**src/rtl/shot_seq_pkg.sv**
```systemverilog
// Shared types and defaults for the cue-shot sequencer.
package shot_seq_pkg;

  localparam int unsigned COUNT_W = 8;
  localparam int unsigned VEL_W   = 32;

  localparam int unsigned DEF_SETTLE_FRAMES     = 30;
  localparam int unsigned DEF_MAX_CHARGE_FRAMES = 100;
  localparam int unsigned DEF_STRIKE_FRAMES     = 4;
  localparam int unsigned DEF_ROLL_TIMEOUT      = 30;

  typedef enum logic [2:0] {
    IDLE       = 3'd0,
    WAIT_STILL = 3'd1,
    AIM        = 3'd2,
    CHARGE     = 3'd3,
    STRIKE     = 3'd4,
    ROLLING    = 3'd5
  } shot_state_t;

  typedef struct packed {
    logic signed [VEL_W-1:0] x;
    logic signed [VEL_W-1:0] y;
  } shot_vel_t;

  // Increment that sticks at all-ones instead of wrapping.
  function automatic logic [COUNT_W-1:0] sat_inc(input logic [COUNT_W-1:0] v);
    return (v == '1) ? v : v + COUNT_W'(1);
  endfunction

endpackage

```
**src/rtl/sof_counter.sv**
```systemverilog
// Frame-gated up-counter with synchronous clear and a terminal-value flag.
module sof_counter
  import shot_seq_pkg::*;
#(
  parameter int unsigned TERMINAL = 0,
  parameter bit          SATURATE = 1'b1
) (
  input  logic clk,
  input  logic resetN,
  input  logic sof,
  input  logic clear,
  input  logic enable,
  output logic at_term_c
);

  logic [COUNT_W-1:0] count;

  // Clear is not frame-gated so the owner can flush on any clock.
  always_ff @(posedge clk) begin
    if (!resetN) begin
      count <= '0;
    end else if (clear) begin
      count <= '0;
    end else if (sof && enable) begin
      count <= SATURATE ? sat_inc(count) : count + COUNT_W'(1);
    end
  end

  assign at_term_c = (count == COUNT_W'(TERMINAL));

endmodule

```
**src/rtl/shot_sequencer.sv**
```systemverilog
// Per-frame cue shot sequencer: settle, aim, charge, strike, fire, roll; owns turn and shot count.
module shot_sequencer
  import shot_seq_pkg::*;
#(
  parameter int unsigned SETTLE_FRAMES     = DEF_SETTLE_FRAMES,
  parameter int unsigned MAX_CHARGE_FRAMES = DEF_MAX_CHARGE_FRAMES,
  parameter int unsigned STRIKE_FRAMES     = DEF_STRIKE_FRAMES,
  parameter int unsigned ROLL_TIMEOUT      = DEF_ROLL_TIMEOUT
) (
  input  logic                    clk,
  input  logic                    resetN,
  input  logic                    startOfFrame,
  input  logic                    space_pressed,
  input  logic                    game_state,
  input  logic                    no_moving_flag,
  input  logic signed [VEL_W-1:0] stick_velocityX,
  input  logic signed [VEL_W-1:0] stick_velocityY,
  output logic                    shot_fire,
  output logic signed [VEL_W-1:0] shotVelocityX,
  output logic signed [VEL_W-1:0] shotVelocityY,
  output logic                    aim_enable,
  output logic                    stick_visible,
  output logic [COUNT_W-1:0]      charge_level,
  output logic                    current_player,
  output logic [COUNT_W-1:0]      shot_count,
  output logic [2:0]              state_dbg
);

  localparam logic [COUNT_W-1:0] CHARGE_MAX = COUNT_W'(MAX_CHARGE_FRAMES);

  shot_state_t state;
  shot_vel_t   shot_vel;

  logic settle_term_c, strike_term_c, roll_term_c;
  logic settle_en, settle_clr;
  logic strike_en, strike_clr;
  logic roll_en, roll_clr;

  // Counters run only in their own state and flush on every exit path.
  assign settle_en  = (state == WAIT_STILL) && no_moving_flag;
  assign settle_clr = !game_state || (state != WAIT_STILL) ||
                      (startOfFrame && (!no_moving_flag || settle_term_c));

  assign strike_en  = (state == STRIKE);
  assign strike_clr = !game_state || (state != STRIKE) ||
                      (startOfFrame && strike_term_c);

  assign roll_en    = (state == ROLLING);
  assign roll_clr   = !game_state || (state != ROLLING) ||
                      (startOfFrame && (!no_moving_flag || roll_term_c));

  sof_counter #(.TERMINAL(SETTLE_FRAMES - 1), .SATURATE(1'b1)) u_settle_cnt (
    .clk       (clk),
    .resetN    (resetN),
    .sof       (startOfFrame),
    .clear     (settle_clr),
    .enable    (settle_en),
    .at_term_c (settle_term_c)
  );

  sof_counter #(.TERMINAL(STRIKE_FRAMES - 1), .SATURATE(1'b1)) u_strike_cnt (
    .clk       (clk),
    .resetN    (resetN),
    .sof       (startOfFrame),
    .clear     (strike_clr),
    .enable    (strike_en),
    .at_term_c (strike_term_c)
  );

  sof_counter #(.TERMINAL(ROLL_TIMEOUT - 1), .SATURATE(1'b1)) u_roll_cnt (
    .clk       (clk),
    .resetN    (resetN),
    .sof       (startOfFrame),
    .clear     (roll_clr),
    .enable    (roll_en),
    .at_term_c (roll_term_c)
  );

  // Shot FSM with registered outputs; leaving the game overrides frame timing.
  always_ff @(posedge clk) begin
    if (!resetN) begin
      state          <= IDLE;
      shot_fire      <= 1'b0;
      shot_vel       <= '0;
      aim_enable     <= 1'b0;
      stick_visible  <= 1'b0;
      charge_level   <= '0;
      current_player <= 1'b0;
      shot_count     <= '0;
    end else if (!game_state) begin
      state          <= IDLE;
      shot_fire      <= 1'b0;
      shot_vel       <= '0;
      aim_enable     <= 1'b0;
      stick_visible  <= 1'b0;
      charge_level   <= '0;
      current_player <= 1'b0;
    end else begin
      shot_fire <= 1'b0;
      if (startOfFrame) begin
        unique case (state)
          IDLE: begin
            state <= WAIT_STILL;
          end
          WAIT_STILL: begin
            if (no_moving_flag && settle_term_c) begin
              state         <= AIM;
              aim_enable    <= 1'b1;
              stick_visible <= 1'b1;
              charge_level  <= '0;
            end
          end
          AIM: begin
            if (!no_moving_flag) begin
              state         <= WAIT_STILL;
              aim_enable    <= 1'b0;
              stick_visible <= 1'b0;
            end else if (space_pressed) begin
              state        <= CHARGE;
              charge_level <= COUNT_W'(1);
            end
          end
          CHARGE: begin
            // Release and max charge on the same frame collapse into one strike.
            if (!space_pressed || (charge_level == CHARGE_MAX)) begin
              state      <= STRIKE;
              aim_enable <= 1'b0;
              shot_vel.x <= stick_velocityX;
              shot_vel.y <= stick_velocityY;
            end else begin
              charge_level <= sat_inc(charge_level);
            end
          end
          STRIKE: begin
            if (strike_term_c) begin
              state         <= ROLLING;
              shot_fire     <= 1'b1;
              shot_count    <= shot_count + COUNT_W'(1);
              stick_visible <= 1'b0;
            end
          end
          ROLLING: begin
            if (!no_moving_flag || roll_term_c) begin
              state          <= WAIT_STILL;
              current_player <= ~current_player;
            end
          end
          default: begin
            state         <= IDLE;
            aim_enable    <= 1'b0;
            stick_visible <= 1'b0;
          end
        endcase
      end
    end
  end

  assign shotVelocityX = shot_vel.x;
  assign shotVelocityY = shot_vel.y;
  assign state_dbg     = state;

endmodule
```
**config.mk**
```make
export PLATFORM = ihp-sg13g2
export DESIGN_NAME = shot_sequencer
export DESIGN_NICKNAME = d
export VERILOG_FILES = /design/src/rtl/shot_seq_pkg.sv /design/src/rtl/sof_counter.sv /design/src/rtl/shot_sequencer.sv
export SDC_FILE = /design/constraint.sdc
export NUM_CORES = 1
export LEC_CHECK = 0
export BUFFER_PORTS_ARGS = -buffer_cell sg13g2_buf_2
export CORE_UTILIZATION = 35
export CTS_BUF_LIST = sg13g2_buf_16
export CTS_CLUSTER_DIAMETER = 150
export DETAILED_ROUTE_END_ITERATION = 10
export GPL_TIMING_DRIVEN = 0
export PLACE_DENSITY = 0.57
export SETUP_SLACK_MARGIN = 0.15
export SLEW_MARGIN = 20
export SYNTH_ARGS = -nofsm -noshare
export SYNTH_HDL_FRONTEND = slang
export SYNTH_SLANG_ARGS = --single-unit
```
**constraint.sdc**
```tcl
create_clock -name clk -period 1.6 [get_ports clk]
set_input_delay 0.08 -clock clk [delete_from_list [all_inputs] [get_ports clk]]
set_output_delay 0.08 -clock clk [all_outputs]
set_load 0.02 [all_outputs]
```
== After elaboration in Yosys (flattened, before gate mapping) ==
Cells that the tools add are included.

* Add/subtract/negate cells: 5
* Eq/ne operators: 26
* Multiplexer cells: 20
* Bitwise gates (word level): 7
* Reduce and logical (&&, ||, !) cells: 39

{| class="wikitable"
|+ Operator list
! operator !! number
|-
| $add 8x1->8 const B || 5
|-
| $mux 8 || 5
|-
| $eq 8x8->1 const B || 4
|-
| $pmux 8 s3 || 1
|-
| $mux 3 || 6
|-
| $pmux 3 s6 || 1
|-
| $eq 8x5->1 const B || 2
|-
| $ne 2x2->1 const B || 8
|-
| $reduce_and 5->1 || 2
|-
| $logic_or 1x1->1 || 9
|-
| $ne 3x3->1 const B || 3
|-
| $eq 8x2->1 const B || 1
|-
| $eq 8x7->1 const B || 1
|-
| $logic_and 1x1->1 || 8
|-
| $pmux 1 s4 || 2
|-
| $reduce_and 2->1 || 4
|-
| $reduce_and 4->1 || 2
|-
| $not 1->1 || 7
|-
| $reduce_and 7->1 || 1
|-
| $eq 3x2->1 const B || 2
|-
| $eq 3x3->1 const B || 2
|-
| $reduce_and 3->1 || 2
|-
| $reduce_and 6->1 || 1
|-
| $reduce_or 2->1 || 3
|-
| 8 further kinds || 15
|}

* Flip-flop bits (word level): 111
* Input bits: 70
* Output and inout bits: 87
* Logic and storage cells: 109

== Depth between registers and ports, before layout ==
Gate-level depths: netlist of run 1.

* Depth after elaboration: 5
* Depth in mapped cells: 9
* Depth with buffers taken out: 5

== Hierarchy ==
Synthesis of run 1 repeated with hierarchy kept, for this count alone.

* Cells, all modules: 588
* Area, all modules: 9830.4 sq um

{| class="wikitable"
|+ Modules (own cells, without submodules)
! module !! instances !! cells each !! area an instance (sq um) !! seq. area each (sq um)
|-
| shot_sequencer || 1 || 446 || 7468.1 || 4262.0
|-
| sof_counter at u_roll_cnt ... || 2 || 46 || 769.3 || 391.9
|-
| sof_counter at u_strike_cnt || 1 || 50 || 823.7 || 391.9
|}

== Worst setup path after synthesis of run 1 ==
OpenSTA, ideal clock, no wires.

* Path type: register to register
* Start point: register charge_level[6]
* End point: register shot_vel, in the netlist shotVelocityX[0]
* Library setup time: 0.126 ns
* Arrival: 1.122 ns
* Data required time: 1.474 ns
* Slack: 0.352 ns
* Cell stages (with the launch flop): 10
* Buffers on the path: 4
* Clock period less this slack: 1.248 ns
* Path through: dfrbpq_1 buf_8 nand3_1 nand3b_1 a21o_1 buf_4 buf_16 buf_8 nand2_1 a21oi_1

* Longest elaborated chain between the ends: 3

{| class="wikitable"
|+ Ends and longest elaborated chain
! item !! RTL line !! text
|-
| start, declared || shot_sequencer.sv:23 || <nowiki>output logic [COUNT_W-1:0] charge_level,</nowiki>
|-
| start signal, assigned || shot_sequencer.sv:131 || <nowiki>charge_level <= sat_inc(charge_level);</nowiki>
|-
| $eq 8x7->1 || shot_sequencer.sv:125 || <nowiki>if (!space_pressed || (charge_level == CHARGE_MAX)) begin</nowiki>
|-
| $logic_or 1x1->1 || shot_sequencer.sv:125 ||
|-
| $reduce_and 3->1 (no source line) || - ||
|-
| end, declared || shot_sequencer.sv:32 || <nowiki>shot_vel_t shot_vel;</nowiki>
|}

No other way between the ends.
A chain may end at the register's enable or synchronous reset.

== Final worst setup path of run 1 ==
* Start point: register state[2] (netlist: state_dbg[2])
* End point: register state[0] (netlist: state_dbg[0])

* Longest elaborated chain between the ends: 3
* Elaborated cells on any way between the ends: 13
* Classes of those cells: eq/ne: 10; mux: 1; reduce/logical: 2

{| class="wikitable"
|+ Ends and longest elaborated chain
! item !! RTL line !! text
|-
| start, declared || shot_sequencer.sv:31 || <nowiki>shot_state_t state;</nowiki>
|-
| start signal, assigned || shot_sequencer.sv:82 || <nowiki>state <= IDLE;</nowiki>
|-
| start signal, assigned || shot_sequencer.sv:91 || <nowiki>state <= IDLE;</nowiki>
|-
| start signal, assigned || shot_sequencer.sv:103 || <nowiki>state <= WAIT_STILL;</nowiki>
|-
| $eq 3x2->1 (tied with other cells) || shot_sequencer.sv:101 || <nowiki>unique case (state)</nowiki>
|-
| $ne 3x3->1 (no source line) (tied with other cells) || - ||
|-
| $reduce_and 6->1 (no source line) || - ||
|}

Parallel ways exist; a longest one is shown, timed or not.

==> results of run 1 <==
## Yosys cell counts (7+ instances only)
| library cell | number |
|---|---|
| nor4_1 | 11 |
| buf_1 | 15 |
| nand4_1 | 17 |
| nand3_1 | 20 |
| inv_1 | 22 |
| and2_1 | 13 |
| nor2_1 | 36 |
| a21oi_1 | 78 |
| xnor2_1 | 20 |
| o21ai_1 | 16 |
| a22oi_1 | 7 |
| nand2_1 | 155 |
| a221oi_1 | 7 |
| dfrbpq_1 | 111 |
| buf_8 | 19 |
| nor3_1 | 15 |
## logic make-up (layout without fill, tap and decap cells)
logic type | after synthesis | in the layout | share of synthesized area [%]
muxes | 1 | 1 | 0.176
AOI/OAI and AO/OA | 114 | 114 | 10.7
buffers and inverters | 66 | 303 | 7.94
xor gates and xnor gates | 24 | 24 | 3.38
other | 1 | 111 | 0.0704
DFF | 111 | 111 | 52.7
and+or+nand+nor | 301 | 301 | 25.0
## worst max-delay path by stage
stage | from | end | slack (ps) | cells after the start
finish | state_dbg[2] | state_dbg[0] | 210 | 6
global route | charge_level[6] | shotVelocityX[11] | 140 | 12
CTS | charge_level[2] | shotVelocityX[11] | 130 | 10
detailed placement | charge_level[6] | shotVelocityY[17] | -220 | 10
global placement | charge_level[6] | shotVelocityX[11] | 220 | 8
floorplan | charge_level[6] | shotVelocityX[0] | 350 | 9
## report_power, final
part	total [mW]	switching, mW	internal [mW]
combinational	0.217	0.115	0.102
clock	2.33	0.796	1.53
sequential	3.77	0.00463	3.77
total	6.32	0.915	5.40
## sequential cells by signal, summed over array words and instances (netlist names)
signal / flops
shotVelocityX: 32
shotVelocityY: 32
charge_level: 8
shot_count: 8
u_roll_cnt.count: 8
u_settle_cnt.count: 8
u_strike_cnt.count: 8
state_dbg: 3
aim_enable: 1
current_player: 1
shot_fire: 1
stick_visible: 1
## layer usage
layer / track usage, % / wire length [um] / up-vias
Metal5: 0 / 0 / -
Metal4: 0.0208 / 182 / 0
Metal3: 12.6 / 11200 / 58
Metal2: 15.6 / 11100 / 2263
Metal1: - / - / 2756
## final cells by class
class	count	area [um^2]
clock buffers	17	771
repair buffers	219	2190
flip-flops and latches	111	5450
multi-input cells	440	4080
plain buffers	43	706
inverters	23	127
clock inverters	1	5.44
fillers	1734	15000
tie cells	111	806
## what timing repair did
item / in CTS / in global routing
resized for setup: 19 / 30
endpoints found under the setup margin: 68 / 73
setup buffers: 5 / 13
cloned: 0 / 0
hold endpoints to repair: 18 / 0
pin swaps: 4 / 6
hold buffers: 18 / 0
## cell usage in the layout (no fill, tap or decap), types with 4 or more instances in the layout
master | netlist | layout
a21o_1 | 5 | 5
dlygate4sd3_1 | 0 | 18
and4_1 | 4 | 4
nand2_1 | 155 | 153
buf_2 | 5 | 161
tiehi | 1 | 111
dfrbpq_2 | 0 | 8
nor2_1 | 36 | 36
dfrbpq_1 | 111 | 103
nand3_1 | 20 | 20
a221oi_1 | 7 | 7
nor4_2 | 4 | 5
buf_16 | 1 | 18
buf_8 | 19 | 26
inv_1 | 22 | 23
or4_1 | 4 | 4
o21ai_1 | 16 | 16
nor4_1 | 11 | 10
nand4_1 | 17 | 17
a21oi_1 | 78 | 76
buf_4 | 3 | 11
xor2_1 | 4 | 4
xnor2_1 | 20 | 20
and2_1 | 13 | 13
buf_1 | 15 | 45
nor3_1 | 15 | 14
and3_1 | 5 | 5
a22oi_1 | 7 | 7
nand2b_1 | 5 | 5
## worst max-delay path: stages, from the launching register on
cell and delay, ps:
dfrbpq_1 220, buf_8 100, buf_1 150, nor2b_2 160, nand4_1 270, and2_1 150
a221oi_1 190
==> results_dict.tcl, run 1 <==
set metrics [dict create \
    ys_seq_elements 111 \
    powerDensity_nw_per_um2 447 \
    clk_pin_slew_ps 30 \
    holdPathEnd "shotVelocityX[28]" \
    ctsRootBufferMaster "buf_16" \
    yosysTopAreaCell "dfrbpq_1" \
    antenna_found_initial 0 \
    htree_levels 4 \
    min_path_type "in2reg" \
    wl_per_cell_um 23.3 \
    r2r_cells 6 \
    num_antenna_cells 0 \
    fmax_mhz 719 \
    end_kind "register" \
    rsz0062_at_grt "true" \
    synthTopCellsByArea "dfrbpq_1, nand2_1, a21oi_1" \
    postLayoutCellArea_um2 14100 \
    cp_max_fo 8 \
    grt_overflow 0 \
    die-area_um2 42700 \
    grt_max_degree 17 \
    drt-vias-per-instance 5.26 \
    crit_path_start_kind "register" \
    criticalPathCategory "reg2reg" \
    numCtsBuffers 17 \
    whs_path_depth 3 \
    rr_startpoint "state_dbg[2]" \
    clk_path_buf_depth 2 \
    dp_cells 911 \
    reg2reg_setup_slack_ps 210 \
    final.setup_skew_ps 8.11 \
    syn_avg_cell_area_um2 16.7 \
    yosys_most_used_dff "dfrbpq_1" \
    peakVddDrop_uv 12200 \
    hpwl_mm 17.8 \
    hold_slack_ps 29.0 \
    placed_cell_area_um2 12700 \
    total_power_mw 6.32 \
    slew_viol_final 0 \
    place.gp.congestion 0.489 \
    dp_slack_ps -216 \
    route.vias.total 5077 \
    row_count 45 \
    drive_gt1_share_pct 24.8 \
    arrival_ps 1450 \
    slew_headroom_pct 84.3 \
    cp_data_required_time_ps 1660 \
    grt.total_usage_pct 7.01 \
    fin_crit_ps 1390 \
    cts.sinks 111 \
    hold_path.startpoint "stick_velocityX[28]" \
    max-cap-violations 0 \
    wirelength_mm 22.5 \
    port_buffers 153 \
    tns_ps 0 \
    syn2layout_area_growth_pct 37.2 \
    hold_viol 0 \
    drt_iter0_markers 125 \
    die_y_um 207 \
    start_util_pct 35.4 \
    tritoncts "built" \
    fp.coreArea_um2 29100 \
    worstMarginPinSlew_ps 392 \
    final_cells 965 \
    nWellTaps 0 \
    final_util_pct 48.5 \
    dr.pass1.iters 4 \
    finalWorstSetupSlack_ps 208 \
    p_leak_nw 1020 \
    ant_nets 0 \
    failed_checks "fanout limit" \
    die_w_um 207 \
    drv_fanout 1 \
    grt_pass1_wl_mm 34.4 \
    drc 0 \
    nets 1036 \
    syn_inst 618 \
    netlist_area_um2 10300 \
    setup_viol 0 \
    synth.distinct_cells 37 \
    post-route-period-util_pct 87.0 \
    r2r-end "state_dbg[0]" \
    synth_top_area_share_pct 52.7 \
    grt_pass1_vias 5277 \
    status "complete, but fails checks" \
    worstSkewPairLatency_ps 220 \
    ys.warnings.count 1 \
    synth.yosys.seq_area_share_pct 52.7 \
    ios 157 \
]
No activity file was read; power rests on OpenSTA's default activity.
==> inputs of run 2 (changes only) <==
PLACE_DENSITY = 0.62   (was 0.57)
REMOVE_ABC_BUFFERS = 1   (was unset)
==> run 2 against run 1 <==
Net effect: the flow still finishes with violations (fanout limit); clock-buffer cell count did not move; non-clock buffer count shrank 31; flip-flop and latch count stayed put; fmax is 1.7% higher; sequential share of layout area rose by 2.2 points; critical endpoint is now shotVelocityX[10].
==> results_dict.tcl, run 2 (synthesis results as in run 1) <==
set metrics [dict create \
    clk_pin_slew_ps 30 \
    clk_path_buf_depth 2 \
    route.vias.total 4958 \
    post-route-period-util_pct 85.6 \
    wl_metal2_mm 11.1 \
    start_util_pct 35.4 \
    grt_max_degree 17 \
    hold_slack_ps 31.7 \
    placed_cell_area_um2 12200 \
    cts.sinks 111 \
    htree_levels 4 \
    final.setup_skew_ps 13.1 \
    cp_data_required_time_ps 1700 \
    failed_checks "fanout limit" \
    criticalPathCategory "reg2reg" \
    drive_gt1_share_pct 22.4 \
    crit_path_start_kind "register" \
    wl_per_cell_um 23.8 \
    end_kind "register" \
    drt-vias-per-instance 5.31 \
    nWellTaps 0 \
    hold_viol 0 \
    tns_ps 0 \
    powerDensity_nw_per_um2 470 \
    fin_crit_ps 1370 \
    slew_headroom_pct 85.0 \
    dp_cells 891 \
    wirelength_mm 22.3 \
    cp_max_fo 8 \
    setup_viol 0 \
    status "complete, but fails checks" \
    die_w_um 207 \
    fmax_mhz 731 \
    die-area_um2 42700 \
    layout_common_cells "buf_2, nand2_1, tiehi, dfrbpq_1, a21oi_1" \
    row_count 45 \
    wl_metal4_um 254 \
    num_antenna_cells 0 \
    ant_nets 0 \
    grt_pass1_vias 5099 \
    grt.total_usage_pct 6.91 \
    arrival_ps 1470 \
    tritoncts "built" \
    ctsRootBufferMaster "buf_16" \
    drc 0 \
    ios 157 \
    postLayoutCellArea_um2 13300 \
    final_util_pct 45.8 \
    wl_metal3_mm 10.9 \
    p_leak_nw 1050 \
    final_common_cell "buf_2" \
    antenna_found_initial 0 \
    final_cells 934 \
    grt_overflow 0 \
    slew_viol_final 0 \
    peakVddDrop_uv 6820 \
    grt_pass1_wl_mm 33.8 \
    min_path_type "in2reg" \
    fp.coreArea_um2 29100 \
    place.gp.congestion 0.488 \
    numCtsBuffers 17 \
    hpwl_mm 17.7 \
    dr.pass1.iters 4 \
    drv_fanout 1 \
    fill_cells 1743 \
    nets 1005 \
    max-cap-violations 0 \
    syn2layout_area_growth_pct 29.4 \
    port_buffers 156 \
    die_y_um 207 \
    rsz0062_at_grt "false" \
    drt_iter0_markers 210 \
    worstSkewPairLatency_ps 220 \
    worstMarginPinSlew_ps 377 \
]
-- run 2: cell count changes in the layout (fill, tap and decap cells not counted), moves of 2 or more --
cell / before / now
buf_8: 26 / 0
buf_2: 161 / 177
buf_1: 45 / 37
buf_4: 11 / 4
dfrbpq_1: 103 / 109
dfrbpq_2: 8 / 2
dlygate4sd3_1: 18 / 13
a21oi_1: 76 / 78
a21oi_2: 3 / 1
nand2_1: 153 / 155
nand2_2: 2 / 0
-- run 2: repair_timing --
item | 4_1_cts | 5_1_grt
hold buffers | 0 | 13
gates resized for setup | 14 | 10
hold endpoints to repair | 0 | 13
pin swaps | 4 | 3
setup buffers | 10 | 2
setup endpoints to repair | 77 | 67
-- run 2: stage by stage --
| step | worst slack [ps] | power [mW] |
|---|---|---|
| after detailed placement | -102 | 3.97 |
| after global routing | 149 | 6.43 |
| final | 231 | 6.27 |
| after CTS | 153 | 6.30 |
| after global placement | -1470 | 3.95 |
| after floorplan | -177 | 3.87 |
-- run 2: where the power goes --
group | total, mW | internal [mW] | switching, mW
logic | 0.193 | 0.0832 | 0.109
registers | 3.77 | 3.76 | 0.00332
clock network | 2.31 | 1.53 | 0.775
-- run 2: area by class of cell --
| type | instances | area, um^2 | area share [%] |
|---|---|---|---|
| Sequential cell | 111 | 5440 | 40.8 |
| Multi-Input combinational cell | 440 | 4050 | 30.3 |
| Timing Repair Buffer | 231 | 2140 | 16.1 |
| Tie cell | 111 | 806 | 6.04 |
| Clock buffer | 17 | 771 | 5.78 |
| Inverter | 23 | 127 | 0.952 |
| Clock inverter | 1 | 5.44 | 0.0408 |
-- run 2: path summary, 6_finish.rpt --
path	endpoint	start	slack, ps	depth (start not counted)
max	shotVelocityX[10]	charge_level[2]	230	9
min	shotVelocityX[8]	stick_velocityX[8]	30	3
max reg2reg	shotVelocityX[10]	charge_level[2]	230	9
min reg2reg	shotVelocityX[8]	shotVelocityX[8]	300	2
-- run 2: worst max-delay path: stages, from the launching register on --
cell,delay [ps]
dfrbpq_1,180
buf_2,110
nand3_1,100
nand3b_1,180
a21o_1,160
buf_2,120
buf_2,130
buf_2,140
nand2_1,60
a21oi_1,70
-- run 2: layer usage --
layer / vias up / GRT usage (%) / share of wire, %
Metal1: 2694 / - / -
Metal2: 2214 / 16.0 / 50
Metal3: 48 / 12.0 / 49
Metal4: 2 / 0 / 1.1
Metal5: - / 0 / 0.027
==> inputs of run 3 (changes only) <==
PLACE_DENSITY = 0.54   (was 0.62)
==> run 3 against run 2 <==
Net effect: the flow still finishes with violations (fanout limit); critical path type unchanged; register-to-register slack barely moved; flip-flop and latch count stayed put; worst hold slack gained 2.2 ps; core utilization rose by 1.9 points; clock-buffer cell count did not move; die area unchanged; cell area rose by 4.1%; setup slack lost 8.3 ps; first-iteration DRC count fell by 48%; clock power hardly changed.
==> results_dict.tcl, run 3 (synthesis results as in run 1) <==
set metrics [dict create \
    grt_overflow 0 \
    slew_headroom_pct 85.9 \
    layout_common_cells "buf_2, nand2_1, tiehi, dfrbpq_1, a21oi_1" \
    die-area_um2 42700 \
    htree_levels 4 \
    hold_path.startpoint "stick_velocityY[9]" \
    peakVddDrop_uv 12100 \
    whs_path_depth 3 \
    hold_viol 0 \
    antenna_found_initial 0 \
    cp_max_fo 4 \
    fin_crit_ps 1380 \
    slew_viol_final 0 \
    min_path_type "in2reg" \
    drive_gt1_share_pct 22.1 \
    final.setup_skew_ps 9.99 \
    end_kind "register" \
    arrival_ps 1450 \
    ant_nets 0 \
    clk_path_buf_depth 2 \
    rsz0062_at_grt "false" \
    final_common_cell "buf_2" \
    hpwl_mm 17.4 \
    r2r-end "charge_level[5]" \
    start_util_pct 35.4 \
    wirelength_mm 22.4 \
    status "complete, but fails checks" \
    r2r_cells 5 \
    grt_pass1_wl_mm 34.1 \
    die_y_um 207 \
    grt_max_degree 17 \
    max-cap-violations 0 \
    drv_fanout 1 \
    failed_checks "fanout limit" \
    rr_startpoint "u_settle_cnt.count[1]" \
    port_buffers 156 \
    place.gp.congestion 0.502 \
    nWellTaps 0 \
    wl_per_cell_um 23.3 \
    hold_slack_ps 33.9 \
    die_w_um 207 \
    drt_iter0_markers 109 \
    dr.pass1.iters 4 \
    post-route-period-util_pct 86.1 \
    criticalPathCategory "reg2reg" \
    fmax_mhz 726 \
    cp_data_required_time_ps 1670 \
    setup_viol 0 \
    grt.total_usage_pct 6.95 \
    postLayoutCellArea_um2 13900 \
    crit_path_start_kind "register" \
    ios 157 \
    ctsRootBufferMaster "buf_16" \
    holdPathEnd "shotVelocityY[9]" \
    tritoncts "built" \
    row_count 45 \
    startpoint "u_settle_cnt.count[1]" \
    reg2reg_setup_slack_ps 220 \
    p_leak_nw 1030 \
    fill_cells 1726 \
    nets 1032 \
    cts.sinks 111 \
    num_antenna_cells 0 \
    route.vias.total 4962 \
    worstSkewPairLatency_ps 220 \
    numCtsBuffers 17 \
    tns_ps 0 \
    grt_pass1_vias 5231 \
    total_power_mw 6.33 \
    syn2layout_area_growth_pct 34.7 \
    worstMarginPinSlew_ps 355 \
    drc 0 \
    powerDensity_nw_per_um2 455 \
    fp.coreArea_um2 29100 \
    placed_cell_area_um2 12200 \
    drt-vias-per-instance 5.16 \
    clk_pin_slew_ps 30 \
]
## run 3: cell count changes in the layout (fill, tap and decap cells not counted), sizes merged
cell         delta
buf             -3
dlygate4sd3    +30
## run 3: how the worst max path moves through the flow
| stage | end | slack [ps] | depth (start not counted) |
|---|---|---|---|
| floorplan | charge_level[4] | -180 | 5 |
| global placement | charge_level[7] | -1640 | 5 |
| detailed placement | shotVelocityY[12] | -180 | 11 |
| CTS | shotVelocityX[13] | 150 | 8 |
| global route | shotVelocityX[29] | 140 | 9 |
| finish | charge_level[5] | 220 | 5 |
## run 3: per-layer routing
metal / track usage, % / wire (um)
Metal2: 15.5 / 11000
Metal3: 12.6 / 11100
Metal5: 0 / 3
Metal4: 0 / 252
## run 3: what timing repair did
action                                  4_1_cts  5_1_grt
endpoints found under the hold margin        43        0
setup buffers                                 6        5
hold buffers                                 43        0
pin swaps                                     4        6
endpoints found under the setup margin       77       73
resized for setup                            12       23
gates cloned                                  0        0
## run 3: layout make-up
cell class / instances / area (um^2) / share of cell area (%)
Timing Repair Buffer: 258 / 2670 / 19.3
Multi-Input combinational cell: 440 / 4060 / 29.2
Clock buffer: 17 / 771 / 5.55
Sequential cell: 111 / 5440 / 39.2
Tie cell: 111 / 806 / 5.80
Clock inverter: 1 / 5.44 / 0.0392
Inverter: 23 / 127 / 0.914
## run 3: worst max-delay path: stages, from the launching register on
cell	delay [ps]
dfrbpq_1	200
or4_1	250
or3_1	200
a221oi_1	300
nand2_1	140
a221oi_1	140
## run 3: report_power, final
| part | switching (mW) | internal [mW] |
|---|---|---|
| Sequential | 0.00330 | 3.76 |
| Clock | 0.783 | 1.53 |
| Combinational | 0.116 | 0.122 |
| Total | 0.903 | 5.42 |
## run 3: stage by stage
| step | util (%) | std cells | worst slack, ps |
|---|---|---|---|
| final | 47.7 | 961 | 223 |
| after global routing | 47.7 | 961 | 141 |
| after CTS | 47.2 | 956 | 154 |
| after detailed placement | 41.8 | 889 | -182 |
| after global placement | 40.6 | 841 | -1640 |
| after floorplan | - | 685 | -177 |
